## src/rtl/spi_master_64bit_pkg.sv

```systemverilog
// Shared constants and FSM encoding for the 64-bit SPI master and its peripheral models.
// Latency: n/a (declarations only).
// Backpressure: n/a.
package spi_master_64bit_pkg;

  localparam int FRAME_BITS = 64;
  localparam int WORD_BITS  = 32;
  localparam int BIT_CNT_W  = $clog2(FRAME_BITS);
  // Wide enough for any HALF_PERIOD / CS_SETUP / CS_IDLE up to 65535.
  localparam int CNT_W      = 16;

  typedef enum logic [2:0] {
    ST_IDLE  = 3'd0,
    ST_SETUP = 3'd1,
    ST_XFER  = 3'd2,
    ST_HOLD  = 3'd3,
    ST_GAP   = 3'd4
  } state_e;

endpackage

```

## src/rtl/spi_clk_gen.sv

```systemverilog
// SPI_CLK divider: while en=1 produces a mode-0 clock, HALF_PERIOD clk cycles low then high.
// Latency: rise/fall strobes are high on the clk cycle whose closing edge flips sclk.
// Backpressure: none; dropping en returns sclk low and restarts the phase at once.
// Ports: clk, rst_n (async active-low), en (run divider), sclk (serial clock),
//        rise/fall (one-cycle strobes announcing the next sclk edge).
module spi_clk_gen
  import spi_master_64bit_pkg::*;
#(
  parameter int HALF_PERIOD = 8
) (
  input  logic clk,
  input  logic rst_n,
  input  logic en,
  output logic sclk,
  output logic rise,
  output logic fall
);

  logic [CNT_W-1:0] cnt_q, cnt_d;
  logic             sclk_q, sclk_d;
  logic             half_end;

  assign half_end = en && (cnt_q == CNT_W'(HALF_PERIOD - 1));

  always_comb begin
    cnt_d  = cnt_q;
    sclk_d = sclk_q;
    if (!en) begin
      // Parked low with a fresh phase so the first half after enable is a full low half.
      cnt_d  = '0;
      sclk_d = 1'b0;
    end else if (half_end) begin
      cnt_d  = '0;
      sclk_d = ~sclk_q;
    end else begin
      cnt_d  = cnt_q + 1'b1;
    end
  end

  always_ff @(posedge clk or negedge rst_n) begin
    if (!rst_n) begin
      cnt_q  <= '0;
      sclk_q <= 1'b0;
    end else begin
      cnt_q  <= cnt_d;
      sclk_q <= sclk_d;
    end
  end

  assign sclk = sclk_q;
  assign rise = half_end && !sclk_q;
  assign fall = half_end &&  sclk_q;

endmodule

```

## src/rtl/spi_master_64bit.sv

```systemverilog
// 64-bit mode-0 SPI master: sends {operand2, operand1} MSB first, returns the received word.
// Latency: 1 + CS_SETUP + 129*HALF_PERIOD + CS_IDLE clk cycles from start to busy low.
// Backpressure: start is honoured only while busy=0; requests during a frame are dropped.
// Ports: clk, rst (async active-low), start, operand1/operand2 (low/high tx words),
//        busy, done (1-cycle end pulse), result (last rx word),
//        SPI_CLK, SPI_CS (active low), SPI_PICO (out), SPI_POCI (async in).
module spi_master_64bit
  import spi_master_64bit_pkg::*;
#(
  parameter int HALF_PERIOD = 8,
  parameter int CS_SETUP    = 8,
  parameter int CS_IDLE     = 8
) (
  input  logic                  clk,
  input  logic                  rst,
  input  logic                  start,
  input  logic [WORD_BITS-1:0]  operand1,
  input  logic [WORD_BITS-1:0]  operand2,
  output logic                  busy,
  output logic                  done,
  output logic [FRAME_BITS-1:0] result,
  output logic                  SPI_CLK,
  output logic                  SPI_CS,
  output logic                  SPI_PICO,
  input  logic                  SPI_POCI
);

  state_e                state_q, state_d;
  logic [CNT_W-1:0]      cnt_q, cnt_d;
  logic [BIT_CNT_W-1:0]  bit_q, bit_d;
  logic [FRAME_BITS-1:0] tx_q, tx_d;
  logic [FRAME_BITS-1:0] rx_q, rx_d;
  logic [FRAME_BITS-1:0] result_q, result_d;
  logic                  cs_q, cs_d;
  logic                  busy_q, busy_d;
  logic                  done_q, done_d;
  logic                  poci_meta_q, poci_meta_d;
  logic                  poci_sync_q, poci_sync_d;
  logic                  sclk_en, sclk_rise, sclk_fall;

  assign sclk_en = (state_q == ST_XFER);

  spi_clk_gen #(
    .HALF_PERIOD (HALF_PERIOD)
  ) u_clk_gen (
    .clk   (clk),
    .rst_n (rst),
    .en    (sclk_en),
    .sclk  (SPI_CLK),
    .rise  (sclk_rise),
    .fall  (sclk_fall)
  );

  always_comb begin
    state_d     = state_q;
    cnt_d       = cnt_q;
    bit_d       = bit_q;
    tx_d        = tx_q;
    rx_d        = rx_q;
    result_d    = result_q;
    cs_d        = cs_q;
    busy_d      = busy_q;
    done_d      = 1'b0;
    poci_meta_d = SPI_POCI;
    poci_sync_d = poci_meta_q;

    unique case (state_q)
      ST_IDLE: begin
        if (start) begin
          tx_d    = {operand2, operand1};
          rx_d    = '0;
          cnt_d   = '0;
          bit_d   = '0;
          cs_d    = 1'b0;
          busy_d  = 1'b1;
          state_d = ST_SETUP;
        end
      end
      ST_SETUP: begin
        if (cnt_q == CNT_W'(CS_SETUP - 1)) begin
          cnt_d   = '0;
          state_d = ST_XFER;
        end else begin
          cnt_d   = cnt_q + 1'b1;
        end
      end
      ST_XFER: begin
        if (sclk_rise) begin
          rx_d = {rx_q[FRAME_BITS-2:0], poci_sync_q};
        end
        if (sclk_fall) begin
          // PICO is tx_q[MSB], so shifting here is what moves data on falling edges.
          tx_d  = {tx_q[FRAME_BITS-2:0], 1'b0};
          bit_d = bit_q + 1'b1;
          if (bit_q == '1) begin
            state_d = ST_HOLD;
          end
        end
      end
      ST_HOLD: begin
        if (cnt_q == CNT_W'(HALF_PERIOD - 1)) begin
          cnt_d    = '0;
          cs_d     = 1'b1;
          tx_d     = '0;
          result_d = rx_q;
          done_d   = 1'b1;
          state_d  = ST_GAP;
        end else begin
          cnt_d    = cnt_q + 1'b1;
        end
      end
      ST_GAP: begin
        if (cnt_q == CNT_W'(CS_IDLE - 1)) begin
          cnt_d   = '0;
          busy_d  = 1'b0;
          state_d = ST_IDLE;
        end else begin
          cnt_d   = cnt_q + 1'b1;
        end
      end
      default: begin
        state_d = ST_IDLE;
      end
    endcase
  end

  always_ff @(posedge clk or negedge rst) begin
    if (!rst) begin
      state_q     <= ST_IDLE;
      cnt_q       <= '0;
      bit_q       <= '0;
      tx_q        <= '0;
      rx_q        <= '0;
      result_q    <= '0;
      cs_q        <= 1'b1;
      busy_q      <= 1'b0;
      done_q      <= 1'b0;
      poci_meta_q <= 1'b0;
      poci_sync_q <= 1'b0;
    end else begin
      state_q     <= state_d;
      cnt_q       <= cnt_d;
      bit_q       <= bit_d;
      tx_q        <= tx_d;
      rx_q        <= rx_d;
      result_q    <= result_d;
      cs_q        <= cs_d;
      busy_q      <= busy_d;
      done_q      <= done_d;
      poci_meta_q <= poci_meta_d;
      poci_sync_q <= poci_sync_d;
    end
  end

  assign busy     = busy_q;
  assign done     = done_q;
  assign result   = result_q;
  assign SPI_CS   = cs_q;
  assign SPI_PICO = tx_q[FRAME_BITS-1];

endmodule

```

## config.mk

```make
export PLATFORM = asap7
export DESIGN_NAME = spi_master_64bit
export DESIGN_NICKNAME = d
export VERILOG_FILES = /design/src/rtl/spi_master_64bit_pkg.sv /design/src/rtl/spi_clk_gen.sv /design/src/rtl/spi_master_64bit.sv
export SDC_FILE = /design/constraint.sdc
export NUM_CORES = 1
export LEC_CHECK = 0
export ABC_AREA = 1
export BUFFER_PORTS_ARGS = -buffer_cell BUFx2_ASAP7_75t_R
export CORE_MARGIN = 1
export CORE_UTILIZATION = 55
export CORNER = BC
export CTS_CLUSTER_DIAMETER = 50
export CTS_CLUSTER_SIZE = 28
export DETAILED_ROUTE_END_ITERATION = 6
export GPL_TIMING_DRIVEN = 0
export PLACE_DENSITY = 0.79
export SLEW_MARGIN = 20
export SYNTH_ARGS = -nofsm -noshare
export SYNTH_HDL_FRONTEND = slang
export SYNTH_SLANG_ARGS = --single-unit
```

## constraint.sdc

```tcl
# times in ps, capacitances in fF
create_clock -name clk -period 220 [get_ports clk]
set_clock_uncertainty 20 [all_clocks]
set_input_delay 0 -clock clk [delete_from_list [all_inputs] [get_ports clk]]
set_output_delay 0 -clock clk [all_outputs]
set_load 2 [all_outputs]
```

; ---- Word level (Yosys, flattened, before mapping)
; Index checks and enable logic that the tools add are counted.
[classes]
n_mul = 0
div_mod_pow = 0
mux = 32
n_addsub = 3
bitwise_logic = 1
n_lt_le_gt_ge = 0
eq_ne = 15
shift = 0
n_reduce_logical = 19
[ops]
columns = operator, count
row1 = two-way mux 64 bit, 5
row2 = one-hot mux 64 bit (3 select lines), 1
row3 = one-hot mux 64 bit (2 select lines), 1
row4 = two-way mux 16 bit, 4
row5 = "adder 16 x 1 -> 16 bit, second input constant", 2
row6 = "equality test 16 x 3 -> 1 bit, second input constant", 2
row7 = one-hot mux 16 bit (2 select lines), 1
row8 = two-way mux 3 bit, 6
row9 = "inequality test 2 bit, second input constant", 8
row10 = one-hot mux 3 bit (5 select lines), 1
row11 = two-way mux 6 bit, 2
row12 = one-hot mux 6 bit (2 select lines), 1
row13 = AND reduction 3 bit, 4
row14 = two-way mux 1 bit, 8
row15 = nonzero test 2 bit, 4
row16 = "adder 6 x 1 -> 6 bit, second input constant", 1
row17 = "equality test 3 x 2 -> 1 bit, second input constant", 2
row18 = "equality test 6 bit, second input constant", 1
row19 = AND reduction 6 bit, 1
row20 = one-hot mux 1 bit (2 select lines), 2
row21 = AND reduction 2 bit, 2
row22 = AND reduction 4 bit, 1
row23 = "equality test 3 x 1 -> 1 bit, second input constant", 1
row24 = "equality test 3 bit, second input constant", 1
row25 = other kinds (6), 8
[word_totals]
register_bits = 239
ramBits = 0
wordCells = 83
latchBits = 0
mem_bits_ro = 0
memories = 0

; ---- Depth between registers and ports, before layout
; Gate-level depths: netlist of run 1.
[depth]
word_depth = 5
depth_mapped = 13
mapped_depth_nobuf = 9

; ---- By module
; Synthesis of run 1 repeated with hierarchy kept, for this count alone.
[unflattened]
hier_cells = 1259
hier_area_um2 = 183.387
[by_module_without_submodules]
columns = module, n_inst, cells_each, seq_area_each_um2, area_per_inst_um2
row1 = spi_master_64bit, 1, 1123, 84.156, 166.431
row2 = spi_clk_gen, 1, 136, 6.444, 16.957

; ---- Worst setup path before layout of run 1
; Ideal clock, no wire load.
[synth_timing]
path_type = reg-to-reg
startpoint = register state_q[1]
endpoint = register state_q[1]
required_time_ps = 185.0
setup_ps = 15.0
stages_incl_launch_ff = 13
path_buffers = 4
slack_ps = -19.9
t_arrival_ps = 204.9
path_cell_list = DFFASRHQNx1 -> INVx3 -> AND3x4 -> BUFx6f -> NAND2x2 -> NAND2x1 -> AOI21x1 -> BUFx6f -> INVx4 -> BUFx12f -> BUFx12f -> OAI21x1 -> NAND2x1
[synth_via]
elab_chain_cells = 5
[synth_rtl]
columns = element, line_no
row1 = from (decl), spi_master_64bit.sv:28  ; state_e state_q, state_d;
row2 = from (signal assigned), spi_master_64bit.sv:141  ; state_q <= state_d;
row3 = equality test 3 x 2 -> 1 bit, "spi_master_64bit.sv:41, spi_master_64bit.sv:67"
row4 = logical AND 1 bit, spi_clk_gen.sv:23  ; assign half_end = en && (cnt_q == CNT_W'(HALF_PERIOD - 1));
row5 = logical AND 1 bit, spi_clk_gen.sv:52  ; assign fall = half_end && sclk_q;
row6 = inequality test 2 bit (no source line), n/a
row7 = AND reduction 6 bit (no source line), n/a
; Parallel ways exist; a longest one is shown, timed or not.
; A chain may end at the register's enable or synchronous reset.

; ---- Worst setup path in the final report of run 1
[layout_timing]
startpoint = register state_q[1]
endpoint = register tx_q[56]
[layout_via]
elab_chain_cells = 5
[layout_rtl]
columns = element, line_no
row1 = equality test 3 x 2 -> 1 bit, "spi_master_64bit.sv:41, spi_master_64bit.sv:67"
row2 = logical AND 1 bit, spi_clk_gen.sv:23
row3 = logical AND 1 bit, spi_clk_gen.sv:52
row4 = inequality test 2 bit (no source line), n/a
row5 = AND reduction 4 bit (no source line), n/a
row6 = to (signal assigned), spi_master_64bit.sv:144  ; tx_q <= tx_d;
row7 = to (decl), spi_master_64bit.sv:31  ; logic [FRAME_BITS-1:0] tx_q, tx_d;
; Parallel ways exist; a longest one is shown, timed or not.

==> results of run 1 <==
cell families (layout without fill, tap and decap cells):
family | Yosys count | count (layout) | share of synthesized area
DFF | 239 | 239 | 0.453
xor gates and xnor gates | 5 | 5 | 0.00401
buffers and inverters | 339 | 971 | 0.103
other | 1 | 239 | 0.000219
AOI/OAI and AO/OA | 312 | 312 | 0.171
and+or+nand+nor | 491 | 491 | 0.268
power groups by stage:
stage / sequential (W) / clock (W) / combinational (W)
3_5_place_dp: 0.00162 / 0 / 0.00387
6_report: 0.00159 / 0.000755 / 0.00576
5_1_grt: 0.00160 / 0.000800 / 0.00589
2_1_floorplan: 0.00160 / 0 / 0.00346
3_3_place_gp: 0.00162 / 0 / 0.00382
4_1_cts: 0.00157 / 0.000757 / 0.00505
critical path: stages, from the launching register on:
cell and delay (ps):
DFFASRHQNx1 57, INVx3 13, AND3x2 31, INVx1 17
OAI21x1 15, BUFx6f 22, BUFx6f 27, NAND3x2 9
NAND2x1 13
state kept, by name (all words and copies together), names as in the netlist:
register and cells:
SPI_CS 1, bit_q 6, busy 1, cnt_q 16, done 1, poci_meta_q 1
poci_sync_q 1, result 64, rx_q 64, state_q 3, tx_q 64, u_clk_gen.cnt_q 16
u_clk_gen.sclk 1
routing by layer:
layer  wire length [um]  GRT usage  vias to the layer above
M7                    6          0                        -
M6                    0          0                        4
M5                  315     0.0454                        4
M4                  593     0.0206                      250
M3                 2790      0.298                     1435
M2                 1560      0.290                     8885
M1                    -          -                     5841
per-stage QoR:
step           utilization  instance area [um2]  power (W)
2_1_floorplan            -                  213    0.00506
3_3_place_gp         0.632                  227    0.00544
3_5_place_dp         0.635                  228    0.00548
4_1_cts              0.757                  272    0.00737
5_1_grt              0.784                  282    0.00828
6_report             0.784                  282    0.00811
layout by cell type, fill, tap and decap left out, drive strengths merged:
cell,Yosys,final
BUF,93,724
NAND2,259,259
INV,246,246
DFFASRHQN,239,239
TIEHI,1,239
OAI21,146,146
NOR2,105,105
NAND3,81,81
AO21,79,79
AO32,63,63
AND3,18,18
AND2,16,16
AOI21,16,16
OA21,5,5
NOR3,4,4
OR4,3,3
XOR2,3,3
AND4,3,3
OR2,2,2
XNOR2,2,2
AOI211,1,1
OAI22,1,1
AOI22,1,1
CKINVDC,0,1
worst paths after layout:
path | startpoint | endpoint | slack (ps)
max in group asynchronous | rst | SPI_CS$_DFFE_PN1P_ | 78
worst max-delay path | state_q[1]$_DFFE_PN0P_ | tx_q[56]$_DFFE_PN0P_ | -33
worst max register to register | state_q[1]$_DFFE_PN0P_ | tx_q[56]$_DFFE_PN0P_ | -33
min in group clk | operand2[5] | tx_q[37]$_DFFE_PN0P_ | 3
worst min-delay path | rst | result[17]$_DFFE_PN0P_ | 3
worst min register to register | poci_meta_q$_DFF_PN0_ | poci_sync_q$_DFF_PN0_ | 17
what timing repair did:
action                                  in CTS  in global routing
resized for setup                          159                105
pin swaps                                   51                 43
hold endpoints to repair                   393                  0
setup buffers                               49                 36
endpoints found under the setup margin     221                223
cloned                                      18                 14
hold buffers                               372                  0
area by class of cell:
type | count | share of cell area
buffer | 87 | 0.0524
clock buffer | 13 | 0.00730
clock inverter | 1 | 0.00124
inverter | 246 | 0.0388
multi-input combinational | 808 | 0.334
sequential | 239 | 0.322
tap | 140 | 0.0145
tie | 239 | 0.0371
timing repair buffer | 624 | 0.193
==> run metrics, run 1 <==
Clock Path Buffers 3; hpwl dp 2.65 mm; Worst Max-Slew Pin Slew 166 ps; Routed WL 5.26 mm; Fillers 1443; Clock Sinks 239; endpoints failing setup 219; syn avg cell area 0.144 um2; largest net degree at the start of global routing 81; pre-CTS WS -42.0 ps; Seq/Total Area, Yosys 0.453; GRT overflow 0; via count 16400; DR pass1 iterations 4; synth-to-layout area growth 40.9%; Worst Path Arrival 291 ps; share of total power in sequential cells 0.196; final std cells w/o fill 2397; Die H 21.1 um; ys flop type DFFASRHQNx1; Setup Total Neg Slack -4822 ps; H-tree Lvls 1; global-route usage over all layers 0.134; Required @ worst endpoint 258 ps; share of cells above drive strength 1 0.389; fin crit period 253 ps; DRT antenna net count 0; Worst Path Max Fanout 15; Die ar. 444 um2; Placed Cells incl. Taps 1904; Die Wd 21.1 um; vias per cell 6.85; fin. max-slew vios 0; synthesized area 200 um2; clock power share 0.093; clock latency on the worst-skew pair 70 ps; CTS tree done; area of the multi-input gates 94.1 um2; switching share of power 0.478; IO Pins 137; Hold WS 2.88 ps; Final Hold Fails 0; Async S/R FF share, synth 1.00; Nets 2325; Crit Path Class reg -> reg; initial core utilization 0.556; ANT cells 0; most frequent cells after synthesis NAND2x1 (256), INVx1 (243), DFFASRHQNx1 (239); Final WS setup -33.1 ps; core box area 359 um2; Synth Register Bits 239; mean routed wirelength per cell 2.19 um; number of global-route vias before repair 15200; Placer Congestion 0.574; synth top area cells DFFASRHQNx1 (45%), NAND2x1 (11%), OAI21x1 (8.5%); RSZ-0062 raised after global routing yes; FF/Latch Area 90.6 um2; first-pass GRT wire length 7.68 mm; FF-to-FF path depth 8; Num CTS Buffers 12; Synth cell types 33; Pleak 162 nW; Comb power frac 0.711; Power Density 28800 nW/um2; NetSw 0.00388 W; f_max 3.95 GHz; Synth Instances 1387; Synth area leader DFFASRHQNx1; clock transition at the registers of the reported paths 27 ps; Worst VDD drop 0.0161 V; port bufs 136; outcome complete, but fails checks; Ys Warns 1; internal power 0.00423 W; CP Capture Type flip-flop; hold crit path type in -> async; starting DRC count in detailed routing 353; startpoint class of the critical path flip-flop; top-area cell type share of the netlist area 0.453; violated checks negative setup slack; Site Rows 70; root buffer cell BUFx4; max_slew headroom 0.480; MaxCap Viol Count 0; most frequent cell after synthesis NAND2x1; DRC violations left 0; fin crit share 1.15
(Power assumes the default switching activity.)
==> run 2: changes to the inputs <==
Settings changed: GPL_TIMING_DRIVEN 0 to default.
==> run metrics, run 2 (synthesis results as in run 1) <==
largest net degree at the start of global routing 66; via count 15800; Required @ worst endpoint 263 ps; Clock Path Buffers 3; number of global-route vias before repair 15200; most frequent cells in the layout BUFx2 (502), NAND2x1 (244), INVx1 (240); Worst Path Arrival 282 ps; Die Wd 21.1 um; Final WS setup -18.5 ps; Die H 21.1 um; Power Density 26700 nW/um2; core box area 359 um2; DRT antenna net count 0; initial core utilization 0.556; design area 273 um2; hpwl dp 2.68 mm; Placer Congestion 0.565; dpl cell area 233 um2; IO Pins 137; CTS tree done; Placed Cells incl. Taps 1966; vias per cell 6.62; violated checks negative setup slack; max_slew headroom 0.364; delay of the slowest critical-path stage 59 ps; Die ar. 444 um2; port bufs 136; DRC violations left 0; fin. max-slew vios 0; first-pass GRT wire length 7.62 mm; hold crit path type in -> reg; Final Hold Fails 0; Fillers 1474; Clock Sinks 239; root buffer cell BUFx4; GRT overflow 0; f_max 4.19 GHz; Site Rows 70; RSZ-0062 raised after global routing yes; starting DRC count in detailed routing 310; H-tree Lvls 1; Bufs and invs on worst path 1; share of cells above drive strength 1 0.367; Num CTS Buffers 12; mean routed wirelength per cell 2.05 um; DR pass1 iterations 4; Crit Path Class reg -> reg; MaxCap Viol Count 0; global-route usage over all layers 0.133; startpoint class of the critical path flip-flop; endpoints failing setup 196; Pleak 152 nW; synth-to-layout area growth 36.8%; ANT cells 0; CP max stage cell DFFASRHQNx1; outcome complete, but fails checks; Top delay family on crit path flip-flops; fin crit share 1.08; Routed WL 4.90 mm; clock latency on the worst-skew pair 69 ps; commonest non-fill, non-tap cell in the layout BUFx2; Worst Max-Slew Pin Slew 203 ps; sequence of cells on the critical path AND2x2, BUFx6f, AO32x1, NAND3x2, NAND2x1; Worst VDD drop 0.0127 V; fin crit period 239 ps; final std cells w/o fill 2388; Nets 2316; clock transition at the registers of the reported paths 25 ps; Worst Path Max Fanout 59; CP Capture Type flip-flop
==> run 2: cell type report <==
class,count,area (um2),share of cell area
tie cells,239,10.5,0.0382
repair buffers,701,63.6,0.232
flip-flops and latches,239,90.6,0.331
multi-input cells,808,91.3,0.334
inverters,246,11.0,0.0401
well taps,140,4.08,0.0149
repair inverters,1,0.0875,0.000320
clock buffers,13,2.06,0.00752
clock inverters,1,0.350,0.00128
==> run 2: what timing repair did <==
action / CTS / global route
resized for setup: 63 / 83
endpoints found under the hold margin: 395 / 0
gates cloned: 7 / 9
hold buffers: 367 / 0
setup endpoints to repair: 210 / 222
pin swaps: 6 / 39
setup buffers: 10 / 17
==> run 2: worst paths after layout <==
check | end | cells after the start | slack (ps) | from
min in group asynchronous | result[21]$_DFFE_PN0P_ | 6 | 9 | rst
setup / recovery | tx_q[51]$_DFFE_PN0P_ | 5 | -19 | state_q[2]$_DFFE_PN0P_
hold / removal | cnt_q[4]$_DFFE_PN0P_ | 9 | 2 | start
setup reg to reg | tx_q[51]$_DFFE_PN0P_ | 5 | -19 | state_q[2]$_DFFE_PN0P_
hold reg to reg | poci_sync_q$_DFF_PN0_ | 1 | 16 | poci_meta_q$_DFF_PN0_
max in group asynchronous | tx_q[17]$_DFFE_PN0P_ | 7 | 69 | rst
==> run 2: routing by layer <==
layer | wire length (um) | part of all wire | global-route usage | vias up
M4 | 502 | 0.10 | 0.0192 | 211
M7 | 6 | 0.0012 | 0.00154 | -
M2 | 1470 | 0.30 | 0.282 | 8553
M1 | - | - | - | 5824
M3 | 2660 | 0.54 | 0.300 | 1205
M5 | 254 | 0.052 | 0.0429 | 4
M6 | 0 | 0 | 0.000144 | 4
==> run 2: metrics by stage <==
| step | total power [W] | util | setup TNS, ps | setup WS (ps) | hold WS, ps |
|---|---|---|---|---|---|
| after floorplan | 0.00506 | - | -1983 | -19.6 | -45.8 |
| after global placement | 0.00561 | 0.647 | -94.9 | -4.00 | -18.9 |
| after detailed placement | 0.00565 | 0.647 | -398 | -8.01 | -18.9 |
| after CTS | 0.00682 | 0.743 | -852 | -8.78 | 0.215 |
| after global routing | 0.00747 | 0.761 | -3803 | -24.7 | 0.946 |
| final | 0.00729 | 0.761 | -1988 | -18.5 | 2.26 |
==> run 2: worst register-to-register path, stage by stage, from the launching register on <==
cell         delay [ps]
DFFASRHQNx1          59
AND2x2               30
BUFx6f               22
AO32x1               76
NAND3x2              18
NAND2x1               9
==> run 2: power by group <==
part | internal, W | switching [W]
sequential | 0.00146 | 0.000120
combinational | 0.00202 | 0.00293
clock | 0.000250 | 0.000502
total | 0.00373 | 0.00356
